`src/rtl/uart_arb_pkg.sv`:
```
// Shared types and helpers for the UART transmit arbiter and related shared-resource controllers.
package uart_arb_pkg;

  localparam int MAX_REQ = 8;

  typedef enum logic [2:0] {
    IDLE  = 3'd0,
    LOAD  = 3'd1,
    PULSE = 3'd2,
    GUARD = 3'd3,
    WAIT  = 3'd4
  } arb_state_t;

  // Byte lane idx of a requester data bus zero-padded to MAX_REQ lanes.
  function automatic logic [7:0] get_byte(input logic [8*MAX_REQ-1:0] bus,
                                          input logic [2:0]           idx);
    return bus[{idx, 3'b000} +: 8];
  endfunction

endpackage

```
`src/rtl/rr_pick.sv`:
```
// Combinational round-robin picker: the search starts one past last_gnt and wraps.
module rr_pick #(
  parameter int N_REQ = 4,
  parameter int GNT_W = 2
) (
  input  logic [N_REQ-1:0] req,
  input  logic [GNT_W-1:0] last_gnt,
  output logic [GNT_W-1:0] winner,
  output logic             any_req
);

  logic [N_REQ-1:0] rot;
  logic [GNT_W-1:0] sel;
  int               idx;
  int               offset;

  // Rotate so the preferred requester sits at bit 0, take the lowest set bit, then rotate back.
  always_comb begin
    rot    = '0;
    sel    = '0;
    idx    = 0;
    offset = 0;
    for (int k = 0; k < N_REQ; k++) begin
      idx = int'(last_gnt) + 1 + k;
      if (idx >= N_REQ) idx = idx - N_REQ;
      sel    = GNT_W'(idx);
      rot[k] = req[sel];
    end
    for (int k = N_REQ - 1; k >= 0; k--) begin
      if (rot[k]) offset = k;
    end
    idx = int'(last_gnt) + 1 + offset;
    if (idx >= N_REQ) idx = idx - N_REQ;
    winner = GNT_W'(idx);
  end

  assign any_req = |req;

endmodule

```
`src/rtl/uart_tx_arbiter.sv`:
```
// Shares one UART transmitter among N_REQ byte streams, granting whole packets round-robin
// with a burst cap and an idle timeout, and sequencing the transceiver req/ready handshake.
module uart_tx_arbiter
  import uart_arb_pkg::*;
#(
  parameter int N_REQ        = 4,
  parameter int GNT_W        = 2,
  parameter int MAX_BURST    = 16,
  parameter int HOLD_TIMEOUT = 65535,
  parameter int TO_W         = 16
) (
  input  logic               clk,
  input  logic               rst_n,
  input  logic [8*N_REQ-1:0] in_data,
  input  logic [N_REQ-1:0]   in_valid,
  input  logic [N_REQ-1:0]   in_last,
  output logic [N_REQ-1:0]   in_ready,
  output logic [7:0]         tx_data,
  output logic               tx_req,
  input  logic               tx_ready,
  output logic [GNT_W-1:0]   grant,
  output logic               grant_valid,
  output logic               busy
);

  localparam int BURST_W = $clog2(MAX_BURST + 1);

  arb_state_t           state, state_nxt;
  logic [GNT_W-1:0]     grant_nxt, last_gnt, last_gnt_nxt, winner;
  logic                 grant_valid_nxt, any_req;
  logic                 pkt_end, pkt_end_nxt;
  logic                 tx_req_nxt, accept, release_grant;
  logic [BURST_W-1:0]   burst_ctr, burst_nxt;
  logic [TO_W-1:0]      to_ctr, to_nxt;
  logic [7:0]           tx_data_nxt, cur_byte;
  logic [8*MAX_REQ-1:0] data_pad;

  rr_pick #(
    .N_REQ (N_REQ),
    .GNT_W (GNT_W)
  ) u_pick (
    .req      (in_valid),
    .last_gnt (last_gnt),
    .winner   (winner),
    .any_req  (any_req)
  );

  always_comb begin
    data_pad                = '0;
    data_pad[8*N_REQ-1:0]   = in_data;
  end

  assign cur_byte = get_byte(data_pad, 3'(grant));

  always_ff @(posedge clk or negedge rst_n) begin
    if (!rst_n) begin
      state       <= IDLE;
      grant       <= '0;
      grant_valid <= 1'b0;
      last_gnt    <= GNT_W'(N_REQ - 1);
      burst_ctr   <= '0;
      to_ctr      <= '0;
      pkt_end     <= 1'b0;
      tx_data     <= 8'h00;
      tx_req      <= 1'b0;
    end else begin
      state       <= state_nxt;
      grant       <= grant_nxt;
      grant_valid <= grant_valid_nxt;
      last_gnt    <= last_gnt_nxt;
      burst_ctr   <= burst_nxt;
      to_ctr      <= to_nxt;
      pkt_end     <= pkt_end_nxt;
      tx_data     <= tx_data_nxt;
      tx_req      <= tx_req_nxt;
    end
  end

  // GUARD exists because the transceiver still shows ready for one cycle after the req pulse.
  always_comb begin
    state_nxt       = state;
    grant_nxt       = grant;
    grant_valid_nxt = grant_valid;
    last_gnt_nxt    = last_gnt;
    burst_nxt       = burst_ctr;
    to_nxt          = to_ctr;
    pkt_end_nxt     = pkt_end;
    tx_data_nxt     = tx_data;
    tx_req_nxt      = 1'b0;
    accept          = 1'b0;
    release_grant   = 1'b0;

    case (state)
      IDLE: begin
        if (any_req) begin
          grant_nxt       = winner;
          grant_valid_nxt = 1'b1;
          state_nxt       = LOAD;
        end
      end
      LOAD: begin
        if (in_valid[grant] && tx_ready) begin
          accept      = 1'b1;
          tx_data_nxt = cur_byte;
          tx_req_nxt  = 1'b1;
          burst_nxt   = burst_ctr + BURST_W'(1);
          pkt_end_nxt = in_last[grant];
          to_nxt      = '0;
          state_nxt   = PULSE;
        end else if (!in_valid[grant]) begin
          if (to_ctr == TO_W'(HOLD_TIMEOUT - 1)) begin
            release_grant = 1'b1;
          end else begin
            to_nxt = to_ctr + TO_W'(1);
          end
        end
      end
      PULSE: state_nxt = GUARD;
      GUARD: state_nxt = WAIT;
      WAIT: begin
        if (tx_ready) begin
          if (pkt_end || (burst_ctr == BURST_W'(MAX_BURST))) begin
            release_grant = 1'b1;
          end else begin
            state_nxt = LOAD;
          end
        end
      end
      default: state_nxt = IDLE;
    endcase

    if (release_grant) begin
      state_nxt       = IDLE;
      last_gnt_nxt    = grant;
      grant_valid_nxt = 1'b0;
      burst_nxt       = '0;
      to_nxt          = '0;
    end
  end

  assign in_ready = accept ? (N_REQ'(1) << grant) : '0;
  assign busy     = grant_valid;

endmodule

```
`config.mk`:
```
export PLATFORM = ihp-sg13g2
export DESIGN_NAME = uart_tx_arbiter
export DESIGN_NICKNAME = d
export VERILOG_FILES = /design/src/rtl/uart_arb_pkg.sv /design/src/rtl/rr_pick.sv /design/src/rtl/uart_tx_arbiter.sv
export SDC_FILE = /design/constraint.sdc
export NUM_CORES = 1
export LEC_CHECK = 0
export BUFFER_PORTS_ARGS = -buffer_cell sg13g2_buf_2
export CORE_MARGIN = 20
export CORE_UTILIZATION = 49
export DETAILED_ROUTE_END_ITERATION = 10
export PLACE_DENSITY = 0.82
export SYNTH_ARGS = -nofsm -noshare
export SYNTH_HDL_FRONTEND = slang
export SYNTH_SLANG_ARGS = --single-unit
```
`constraint.sdc`:
```
create_clock -name clk -period 1.2 [get_ports clk]
set_clock_uncertainty 0.05 [all_clocks]
set_input_delay 0.18 -clock clk [delete_from_list [all_inputs] [get_ports clk]]
set_output_delay 0.18 -clock clk [all_outputs]
set_load 0.01 [all_outputs]
```
`ihp-sg13g2_excerpts/config.mk`:
```
# Excerpt of ihp-sg13g2/config.mk
# The design's config.mk overrides what is set with ?=.
export DONT_USE_CELLS += \
sg13g2_lgcp_1 \
sg13g2_sighold \
sg13g2_slgcp_1 \
sg13g2_dfrbp_2
export CORE_MARGIN ?= 17.5
export PLACE_DENSITY ?= 0.65
export MIN_ROUTING_LAYER    ?= Metal2
export MAX_ROUTING_LAYER    ?= Metal5
```
`ihp-sg13g2_excerpts/tech.lef`:
```
# Excerpt of ihp-sg13g2/lef/sg13g2_tech.lef
LAYER Metal2
  TYPE ROUTING ;
  DIRECTION VERTICAL ;
  PITCH 0.48 ;
  WIDTH 0.20 ;
END Metal2
LAYER Metal3
  TYPE ROUTING ;
  DIRECTION HORIZONTAL ;
  PITCH 0.42 ;
  WIDTH 0.20 ;
END Metal3
LAYER Metal4
  TYPE ROUTING ;
  DIRECTION VERTICAL ;
  PITCH 0.48 ;
  WIDTH 0.20 ;
END Metal4
LAYER Metal5
  TYPE ROUTING ;
  DIRECTION HORIZONTAL ;
  PITCH 0.42 ;
  WIDTH 0.20 ;
END Metal5
# Excerpt of ihp-sg13g2/lef/sg13g2_stdcell.lef
SITE CoreSite
  CLASS CORE ;
  SIZE 0.48 BY 3.78 ;
END CoreSite
```
`ihp-sg13g2_excerpts/setRC.tcl`:
```
# Excerpt of ihp-sg13g2/setRC.tcl
# kohm/um and pF/um, for estimates until the routed wires are extracted.
set_layer_rc -layer Metal2 -resistance 2.53519E-03 -capacitance 1.69121E-04
set_layer_rc -layer Metal3 -resistance 1.54329E-03 -capacitance 1.82832E-04
set_layer_rc -layer Metal4 -resistance 6.31424E-04 -capacitance 1.66454E-04
set_layer_rc -layer Metal5 -resistance 6.84051E-04 -capacitance 8.57431E-05
set_wire_rc -signal -resistance 2.07259E-03 -capacitance 1.73072E-04
set_wire_rc -clock -resistance 2.48603E-03 -capacitance 1.44812E-04
```
`ihp-sg13g2_excerpts/cells.lib`:
```
/* An excerpt, not the whole library; the values are those that the flow read. It holds, for a
   selection of cell families, the type with the most instances after synthesis (run 1). Some cells
   of the worst setup path after synthesis (run 1) are included. Some of that path's arcs have their
   delay table, with only the index points near the path's slews and loads. Where several tables fit
   an arc's edges, the slowest sets its delay; tables that set no delay on this path are left out.
   The other tables are samples, cut to their first index points. Other cells, attributes and tables
   are omitted. */
/* ihp-sg13g2/lib/sg13g2_stdcell_typ_1p20V_25C.lib */
library (sg13g2_stdcell_typ_1p20V_25C) {
  delay_model : table_lookup;
  capacitive_load_unit (1,pf);
  leakage_power_unit : "1pW";
  time_unit : "1ns";
  voltage_unit : "1V";
  input_threshold_pct_fall : 50;
  input_threshold_pct_rise : 50;
  nom_temperature : 25;
  nom_voltage : 1.2;
  output_threshold_pct_fall : 50;
  output_threshold_pct_rise : 50;
  slew_lower_threshold_pct_fall : 20;
  slew_lower_threshold_pct_rise : 20;
  slew_upper_threshold_pct_fall : 80;
  slew_upper_threshold_pct_rise : 80;
  operating_conditions (sg13g2_stdcell_typ_1p20V_25C) {
    process : 1;
    temperature : 25;
    voltage : 1.2;
  }
  power_lut_template (POWER_7x7ds1) {
    variable_1 : input_transition_time;
    variable_2 : total_output_net_capacitance;
  }
  lu_table_template (TIMING_DELAY_7x7ds1) {
    variable_1 : input_net_transition;
    variable_2 : total_output_net_capacitance;
  }
  power_lut_template (passive_POWER_7x1ds1) {
    variable_1 : input_transition_time;
  }
  cell (sg13g2_a21oi_1) {
    area : 9.072;
    cell_leakage_power : 114.477;
    pin (Y) {
      direction : "output";
      function : "!((A1*A2)+B1)";
      max_capacitance : 0.3;
      internal_power () {
        related_pin : "B1";
        rise_power (POWER_7x7ds1) {
          index_1 ("0.0186, 0.0966");
          index_2 ("0.001, 0.0234");
          values ( \
            "0.00220478, 0.00264468", \
            "0.00214634, 0.00240001" \
          );
        }
      }
    }
    pin (A1) {
      direction : "input";
      capacitance : 0.00301392;
    }
    pin (A2) {
      direction : "input";
      capacitance : 0.00304949;
    }
    pin (B1) {
      direction : "input";
      capacitance : 0.00287829;
    }
  }
  cell (sg13g2_buf_8) {
    area : 23.5872;
    pin (X) {
      direction : "output";
      function : "A";
      max_capacitance : 2.4;
      timing () {
        related_pin : "A";
        timing_sense : positive_unate;
        timing_type : combinational;
        cell_rise (TIMING_DELAY_7x7ds1) {
          index_1 ("0.0186, 0.0966");
          index_2 ("0.001, 0.1872, 0.312");
          values ( \
            "0.0558704, 0.128711, 0.172578", \
            "0.0936785, 0.167695, 0.211413" \
          );
        }
      }
    }
    pin (A) {
      direction : "input";
      capacitance : 0.00856578;
    }
  }
  cell (sg13g2_dfrbpq_1) {
    area : 48.9888;
    cell_leakage_power : 510.516;
    pin (Q) {
      direction : "output";
      function : "IQ";
      max_capacitance : 0.3;
      timing () {
        related_pin : "CLK";
        timing_sense : non_unate;
        timing_type : rising_edge;
        cell_rise (TIMING_DELAY_7x7ds1) {
          index_1 ("0.0186, 0.0966");
          index_2 ("0.001, 0.0234");
          values ( \
            "0.156312, 0.221556", \
            "0.193883, 0.259702" \
          );
        }
      }
    }
    pin (CLK) {
      direction : "input";
      capacitance : 0.00276968;
      internal_power () {
        rise_power (passive_POWER_7x1ds1) {
          index_1 ("0.0186, 0.0966, 0.174");
          values ( \
            "0.0110468, 0.0106605, 0.0106869" \
          );
        }
      }
    }
    pin (D) {
      direction : "input";
      capacitance : 0.00141962;
    }
    pin (RESET_B) {
      direction : "input";
      capacitance : 0.00508666;
    }
    ff (IQ,IQN) {
      clear : "RESET_B'";
      clocked_on : "CLK";
      next_state : "D";
    }
  }
  cell (sg13g2_inv_1) {
    area : 5.4432;
    cell_leakage_power : 63.0032;
    pin (Y) {
      direction : "output";
      function : "!(A)";
      max_capacitance : 0.3;
    }
    pin (A) {
      direction : "input";
      capacitance : 0.00286745;
    }
  }
  cell (sg13g2_mux2_1) {
    area : 18.144;
    pin (X) {
      direction : "output";
      function : "(!S*A0)+(S*A1)";
      max_capacitance : 0.3;
      timing () {
        related_pin : "S";
        timing_sense : negative_unate;
        timing_type : combinational;
        when : "(A0 * !A1)";
        cell_fall (TIMING_DELAY_7x7ds1) {
          index_1 ("0.0186, 0.0966, 0.174");
          index_2 ("0.001, 0.0234");
          values ( \
            "0.138607, 0.204684", \
            "0.171992, 0.237997", \
            "0.193266, 0.259153" \
          );
        }
      }
    }
    pin (A0) {
      direction : "input";
      capacitance : 0.00278055;
    }
    pin (A1) {
      direction : "input";
      capacitance : 0.00288461;
    }
    pin (S) {
      direction : "input";
      capacitance : 0.00505031;
    }
  }
  cell (sg13g2_nand2_1) {
    area : 7.2576;
    pin (Y) {
      direction : "output";
      function : "!(A*B)";
      max_capacitance : 0.3;
      timing () {
        related_pin : "B";
        timing_sense : negative_unate;
        timing_type : combinational;
        cell_rise (TIMING_DELAY_7x7ds1) {
          index_1 ("0.0966, 0.174");
          index_2 ("0.001, 0.0234");
          values ( \
            "0.0522366, 0.133473", \
            "0.0659379, 0.1681" \
          );
        }
      }
    }
    pin (A) {
      direction : "input";
      capacitance : 0.00288593;
    }
    pin (B) {
      direction : "input";
      capacitance : 0.00297812;
    }
  }
  cell (sg13g2_nand4_1) {
    area : 10.8864;
    pin (Y) {
      direction : "output";
      function : "!(A*B*C*D)";
      max_capacitance : 0.3;
      timing () {
        related_pin : "A";
        timing_sense : negative_unate;
        timing_type : combinational;
        cell_fall (TIMING_DELAY_7x7ds1) {
          index_1 ("0.0186, 0.0966");
          index_2 ("0.001, 0.0234");
          values ( \
            "0.0571422, 0.23621", \
            "0.0832838, 0.269501" \
          );
        }
      }
    }
    pin (A) {
      direction : "input";
      capacitance : 0.00287103;
    }
    pin (B) {
      direction : "input";
      capacitance : 0.00301034;
    }
    pin (C) {
      direction : "input";
      capacitance : 0.00302907;
    }
    pin (D) {
      direction : "input";
      capacitance : 0.00299934;
    }
  }
  cell (sg13g2_nor3_1) {
    area : 9.072;
    pin (Y) {
      direction : "output";
      function : "!(A+B+C)";
      max_capacitance : 0.3;
      timing () {
        related_pin : "C";
        timing_sense : negative_unate;
        timing_type : combinational;
        cell_rise (TIMING_DELAY_7x7ds1) {
          index_1 ("0.0186, 0.0966");
          index_2 ("0.001, 0.0234, 0.039");
          values ( \
            "0.05497, 0.255903, 0.392517", \
            "0.079928, 0.28532, 0.42247" \
          );
        }
      }
    }
    pin (A) {
      direction : "input";
      capacitance : 0.00301098;
    }
    pin (B) {
      direction : "input";
      capacitance : 0.00302226;
    }
    pin (C) {
      direction : "input";
      capacitance : 0.00289876;
    }
  }
}
```
# Use of the excerpt's cells after synthesis (run 1)
[synth_cell_usage]
columns = ["cell_type", "count", "total_area_um2"]
rows = [
  ["dfrbpq_1", 39, 1910.6],
  ["a21oi_1", 23, 208.7],
  ["inv_1", 19, 103.4],
  ["nand4_1", 16, 174.2],
  ["mux2_1", 12, 217.7],
  ["nor3_1", 12, 108.9],
  ["nand2_1", 12, 87.1],
  ["buf_8", 6, 141.5],
  ["other types (23)", 99, 1255.3],
  ["all cells", 238, 4207.4],
]

# Cell delays on the worst setup path before layout (run 1)
# OpenSTA, ideal clock, no wires.
[synth_path_start]
path_kind = "register to register"
launch_clk_at_ns = 0.0000
[synth_path_arcs]
columns = ["cell_type", "arc", "edge_in_out", "input_slew_ns", "fanout", "load_pF", "arc_delay_ns"]
rows = [
  ["dfrbpq_1", "CLK to Q", "rise to rise", 0.0000, 2, 0.0187, 0.1988],
  ["buf_8", "A to X", "rise to rise", 0.0851, 4, 0.0318, 0.1003],
  ["mux4_1", "S0 to X", "rise to fall", 0.0321, 4, 0.0105, 0.2359],
  ["nor3_1", "C to Y", "fall to rise", 0.0613, 1, 0.0029, 0.0859],
  ["nand4_1", "A to Y", "rise to fall", 0.0829, 2, 0.0058, 0.1180],
  ["nand2_1", "B to Y", "fall to rise", 0.1082, 2, 0.0138, 0.1025],
  ["buf_8", "A to X", "rise to rise", 0.0830, 10, 0.0330, 0.0998],
  ["mux2_1", "S to X", "rise to fall", 0.0326, 1, 0.0014, 0.1459],
]
[synth_path_end]
arrival_time_ns = 1.0872
required_ns = 1.0278
setup_slack_ns = -0.0594

==> impl_metrics.toml, run 1 <==
[route]
dr_wl_metal4_um = 285
wl_metal3_um = 2970
routedLengthmetal2_um = 5950
vias = 2194
wire_per_inst_um = 25.5
firstDrtPassIters = 4
drtAntennaViolNets = 0
drc = 0
wl_um = 9200
via_per_inst = 6.08
drtIter0Drc = 94

[synth]
syn-instance-count = 238
synth_area_leaders = "dfrbpq_1 (45%), mux4_1 (9.1%), mux2_1 (5.2%), a21oi_1 (5.0%), nand4_1 (4.1%)"
syn_area_per_cell_um2 = 17.7
synthMuxAreaShare_pct = 14.2
synth-simple-area-share_pct = 19.4
synth_fp_nets = 281
yosysWarnings = 1
syn-cell-area_mm2 = 0.00421
synth_top_area_share_pct = 45.4
synth_xor_area_share_pct = 2.07
synth_compound_area_share_pct = 11.4
synth_comb_area_leader = "simple AND/OR/NAND/NOR gates"
yosys_register_bits = 39
ys_types = 31
synth-seq-area-share_pct = 45.4
yosys.area.top_type = "dfrbpq_1"

[worst_setup_path]
crit_path_cell_trace = "mux4_1, buf_1, or3_1, a21oi_2, buf_8, nand4_1, a22oi_1"
slowest_delay_ns = 0.27
end_kind = "register"
required_ns = 1.24
crit_path_start_kind = "register"
path_class = "reg -> reg"
reg2reg_depth = 7
critPathMaxFanout = 8
crit_slowest_cell = "mux4_1"
worst-endpoint-arrival_ns = 1.41

[pwr]
p_comb_share_pct = 41.9
vdd.ir_drop.worst_uv = 6840
power.switching_uw = 1590
power.density_mw_per_mm2 = 1010
clkPwrFrac_pct = 11.4
leakage_uw = 0.198
swShare_pct = 28.6
seq_power_share_pct = 46.6
internal_power_uw = 3970

[placement]
place_inst = 333
dpl_worst_slack_ns = -0.113
port_buffers = 59
finalWeightedCongestion = 0.481
hpwl_um = 6690

[timing]
worst_pin_slew_ns = 0.273
setup_viol = 39
worst_slack_ns = -0.166
post-route-min-period_ns = 1.37
finalHoldViolations = 0
slew_violations = 0
final.period_utilization_pct = 114
relSlewSlack_pct = 89.1
grt_setup_unrepaired = "yes"
max_clock_freq_mhz = 732
final.setup.tns_ns = -3.54
drv_fanout = 0

[status]
violations = "setup timing"
status = "finished with violations"

[final_layout]
drive_gt1_share_pct = 30.5
synthToLayoutAreaGrowth_pct = 30.5
n_antenna_cell = 0
fin_util_pct = 68.5
multi_input_area_mm2 = 0.00206
seqCellArea_mm2 = 0.00191
fillers = 373
final_cells = 361
fin_nets = 399

[clock_network]
cts_hold_buf = 0
clock_latency_ns = 0.22
cts_tree = "done"
ctsHtreeMaxLevel = 3
clock-root-buffer = "buf_4"
cts.sinks = 39
clk_pin_slew_ns = 0.04
cts_buffers = 9
cts_buffer_depth = 2

[global_route]
grt_use_total_pct = 6.71
grt_max_degree = 9
grt_overflow_total = 0
grt_first_pass_wirelength_um = 13300
grt_antenna_before_repair = 0
grt_pass1_vias = 2111

[job]
maxCapViolations = 0

[die]
fp.coreArea_mm2 = 0.00801
n_tap_cell = 0
die_w_um = 133
rows = 23
die_area_mm2 = 0.0176
die_y_um = 133
initial_core_util_pct = 52.5
pin_count = 60

[min_path]
min_path_type = "in -> async"
## cell usage in the layout, fill, tap and decap left out, types with 3 or more instances in the layout
cell,count
buf_2,67
buf_1,47
dfrbpq_1,38
inv_1,20
o21ai_1,18
nand4_1,16
nor2_1,15
a21oi_1,14
mux2_1,12
nand2_1,11
buf_4,11
mux4_1,10
a21oi_2,10
buf_8,10
nor3_1,8
nand2b_1,7
a22oi_1,6
nand3_1,5
nor3_2,4
nor4_1,4
xor2_1,4
nor2b_1,4
or3_1,3
## cell type report
| type | count | share of cell area [%] |
|---|---|---|
| flip-flops and latches | 39 | 34.8 |
| clock buffers | 15 | 3.17 |
| clock inverters | 1 | 0.0991 |
| multi-input cells | 165 | 37.6 |
| inverters | 20 | 2.21 |
| repair buffers | 121 | 22.1 |
## repair_timing
action | CTS | global route
setup endpoints to repair | 27 | 38
setup buffers | 8 | 7
resized for setup | 19 | 20
pin swaps | 5 | 15
hold endpoints to repair | 0 | 0
## cell usage after synthesis
master,n
dfrbpq_1,39
buf_2,4
nor4_1,4
xor2_1,4
inv_1,19
a21oi_2,1
o21ai_1,18
or3_1,3
nor3_1,12
nand3b_1,2
xnor2_1,2
nand2b_1,7
nor2_2,1
nor2b_1,4
a221oi_1,1
buf_1,4
a22oi_1,6
a21o_1,1
nand2_1,12
mux4_1,10
a21oi_1,23
nand2_2,1
mux2_1,12
and3_1,1
nor2_1,15
and2_1,3
nand4_1,16
buf_8,6
nor4_2,1
inv_2,1
nand3_1,5
## path summary, 6_finish.rpt
path / startpoint / end / slack [ns]
worst max-delay path: grant[1] / to_ctr[3] / -0.17
worst min-delay path: rst_n / burst_ctr[2] / 0.15
worst max register to register: grant[1] / to_ctr[3] / -0.17
worst min register to register: to_ctr[12] / to_ctr[12] / 0.26
max in group asynchronous: rst_n / tx_data[1] / 0.54
min in group clk: tx_ready / state[2] / 0.22
## layer usage
layer / vias up / global-route usage (%) / part of all wire (%)
Metal5: - / 0 / 0
Metal4: 0 / 0 / 3.1
Metal3: 41 / 7.92 / 32
Metal2: 1008 / 20.6 / 65
Metal1: 1145 / - / -
## cell families after synthesis
kind of cell / after synthesis
buf+inv: 34
compound gates: 50
mux: 22
flops: 39
xor+xnor: 6
simple gates: 87
## flip-flops by register name (all words and copies together) (netlist names)
| name | count |
|---|---|
| burst_ctr | 5 |
| state | 3 |
| grant | 2 |
| to_ctr | 16 |
| last_gnt | 2 |
| pkt_end | 1 |
| busy | 1 |
| tx_data | 8 |
| tx_req | 1 |
## stage by stage
step	hold slack (ns)	area (µm²)	power (µW)
after floorplan	0.227	4210	3960
after global placement	0.252	4960	4400
after detailed placement	0.258	4960	4470
after CTS	0.135	5330	5310
after global routing	0.125	5490	5830
final	0.148	5490	5570
## power by group through the flow
stage | Clock (µW) | Combinational [µW] | Sequential (µW)
after detailed placement | 0 | 1860 | 2610
final | 637 | 2330 | 2590
after CTS | 649 | 2070 | 2590
after global routing | 698 | 2500 | 2620
after global placement | 0 | 1810 | 2590
after floorplan | 0 | 1330 | 2630
## critical path: cells and delay by family (launching register included)
kind                   cells  cell delay (ns)
muxes                      1             0.27
and+or+nand+nor            2             0.24
DFF                        1             0.20
AOI/OAI and AO/OA          2             0.25
buffers and inverters      2             0.23
(Power assumes the default switching activity.)
==> run 2: changes to the inputs <==
--- a/config.mk
+++ b/config.mk
@@ -8,3 +8,2 @@
 export BUFFER_PORTS_ARGS = -buffer_cell sg13g2_buf_2
-export CORE_MARGIN = 20
 export CORE_UTILIZATION = 49
--- a/constraint.sdc
+++ b/constraint.sdc
@@ -4,2 +4,2 @@
 set_output_delay 0.18 -clock clk [all_outputs]
-set_load 0.01 [all_outputs]
+set_load 0.005 [all_outputs]
==> impl_metrics.toml, run 2 (synthesized netlist as in run 1, its figures left out) <==
[timing]
slew_violations = 0
final.period_utilization_pct = 120
worst_pin_slew_ns = 0.291
grt_setup_unrepaired = "yes"
relSlewSlack_pct = 88.4
post-route-min-period_ns = 1.44
worst_slack_ns = -0.237
max_clock_freq_mhz = 696
drv_fanout = 0
finalHoldViolations = 0
setup_viol = 38

[global_route]
grt_pass1_vias = 2194
grt_overflow_total = 0
grt_antenna_before_repair = 0
grt_use_total_pct = 7.92
grt_max_degree = 9
grt_first_pass_wirelength_um = 14200

[worst_setup_path]
crit_path_start_kind = "register"
required_ns = 0.97
crit_buf_inv = 3
crit_slowest_cell = "mux4_1"
rrSetupSlack_ns = -0.17
path_class = "reg -> out"
crit_top_cell = "buf_2"
critPathTopFamily = "buffers and inverters"
reg2reg_depth = 8
critPathMaxFanout = 4
slowest_delay_ns = 0.21
end_kind = "primary output"
r2r-start = "grant[1]"
worst-endpoint-arrival_ns = 1.21
crit_path_cell_trace = "mux4_1, buf_2, and2_2, nand2_2, buf_8, nor3_2, buf_2"
rr_endpoint = "to_ctr[6]"

[die]
fp.coreArea_mm2 = 0.00836
die_area_mm2 = 0.0163
n_tap_cell = 0
initial_core_util_pct = 50.3
rows = 24
pin_count = 60
die_y_um = 128
die_w_um = 128

[final_layout]
largestRegisters = "to_ctr x16, tx_data x8, burst_ctr x5"
final_common_cell = "buf_2"
fin_util_pct = 66.7
multi_input_area_mm2 = 0.00207
drive_gt1_share_pct = 31.7
fillers = 379
n_antenna_cell = 0
final_area_mm2 = 0.00558
seqCellArea_mm2 = 0.00191
fin_nets = 401
synthToLayoutAreaGrowth_pct = 32.6
largest_reg_flops = 16
largest_register = "to_ctr"
layout_common_cells = "buf_2 (69), buf_1 (46), dfrbpq_1 (38), inv_1 (20), o21ai_1 (18)"

[status]
violations = "setup timing"
status = "finished with violations"

[clock_network]
clock_latency_ns = 0.22
clk_pin_slew_ns = 0.04
clock-root-buffer = "buf_4"
cts.sinks = 39
cts_buffers = 9
ctsHtreeMaxLevel = 3
cts_tree = "done"
cts_buffer_depth = 2

[placement]
hpwl_um = 6660
port_buffers = 59
finalWeightedCongestion = 0.456
dpl-instance-area_mm2 = 0.00498

[route]
drtAntennaViolNets = 0
top_layer = "Metal5"
vias = 2306
wl_um = 9480
drc = 0
drtIter0Drc = 184
firstDrtPassIters = 4
routedLengthmetal2_um = 5680
dr_wl_metal4_um = 704
wl_metal3_um = 3070
via_per_inst = 6.35
wire_per_inst_um = 26.1

[pwr]
internal_power_uw = 4130
clkPwrFrac_pct = 11.1
swShare_pct = 27.9
leakage_uw = 0.218
p_comb_share_pct = 43.6
vdd.ir_drop.worst_uv = 10100
finalPower_uw = 5720
power.density_mw_per_mm2 = 1030
power.switching_uw = 1600
seq_power_share_pct = 45.3

[job]
maxCapViolations = 0

[min_path]
min_path_type = "in -> async"
==> run 2: cell count changes in the layout (fill, tap and decap cells not counted), moves of 2 or more <==
cell     change
buf_16       +2
a21oi_2      -2
nor2_2       +2
buf_2        +2
a21oi_1      +2
nor2_1       -2
==> run 2: worst register-to-register path: cells and delay by family, from the launching register on <==
kind	cells	stage delay, ns
AO/OA/AOI/OAI	2	0.21
buffers and inverters	3	0.30
flip-flops	1	0.20
multiplexers	1	0.24
AND/OR/NAND/NOR	2	0.25
==> run 2: what timing repair did <==
action	in CTS	in global routing
pin swaps	19	9
gates cloned	0	0
gates resized for setup	30	14
endpoints found under the hold margin	0	0
hold buffers	0	0
endpoints found under the setup margin	31	41
setup buffers	16	6
==> run 2: worst max path at each step <==
stage,from,to,depth (start not counted)
3_3_place_gp,in_valid[3],to_ctr[8],7
2_1_floorplan,grant[1],tx_data[0],8
5_1_grt,grant[1],in_ready[1],7
3_5_place_dp,in_valid[1],to_ctr[13],8
6_report,grant[1],in_ready[1],7
4_1_cts,grant[1],in_ready[1],7
==> run 2: through the flow <==
step	hold WS [ns]	TNS (ns)	cells	setup WS [ns]
floorplan	0.227	0	238	0.00324
global placement	0.250	-0.739	331	-0.0659
detailed placement	0.260	-1.72	331	-0.0972
CTS	0.142	-4.22	361	-0.206
global route	0.138	-8.19	363	-0.318
finish	0.151	-4.50	363	-0.237
==> run 2: final cells by class <==
cell class / count / area share (%)
clock buffers: 15 / 3.12
clock inverters: 1 / 0.0976
inverters: 20 / 2.05
multi-input cells: 165 / 37.1
flip-flops and latches: 39 / 34.3
repair buffers: 123 / 23.3
==> run 2: metal layers <==
metal	up-vias	GRT usage, %
Metal2	1045	24.1
Metal1	1145	-
Metal3	109	9.48
Metal5	-	0
Metal4	7	0
==> run 2: power groups by stage <==
stage,Clock [µW],Combinational (µW),Sequential [µW]
after floorplan,0,1320,2600
after global placement,0,1890,2590
after detailed placement,0,1960,2610
after CTS,652,2370,2590
after global routing,704,2680,2630
final,637,2490,2590
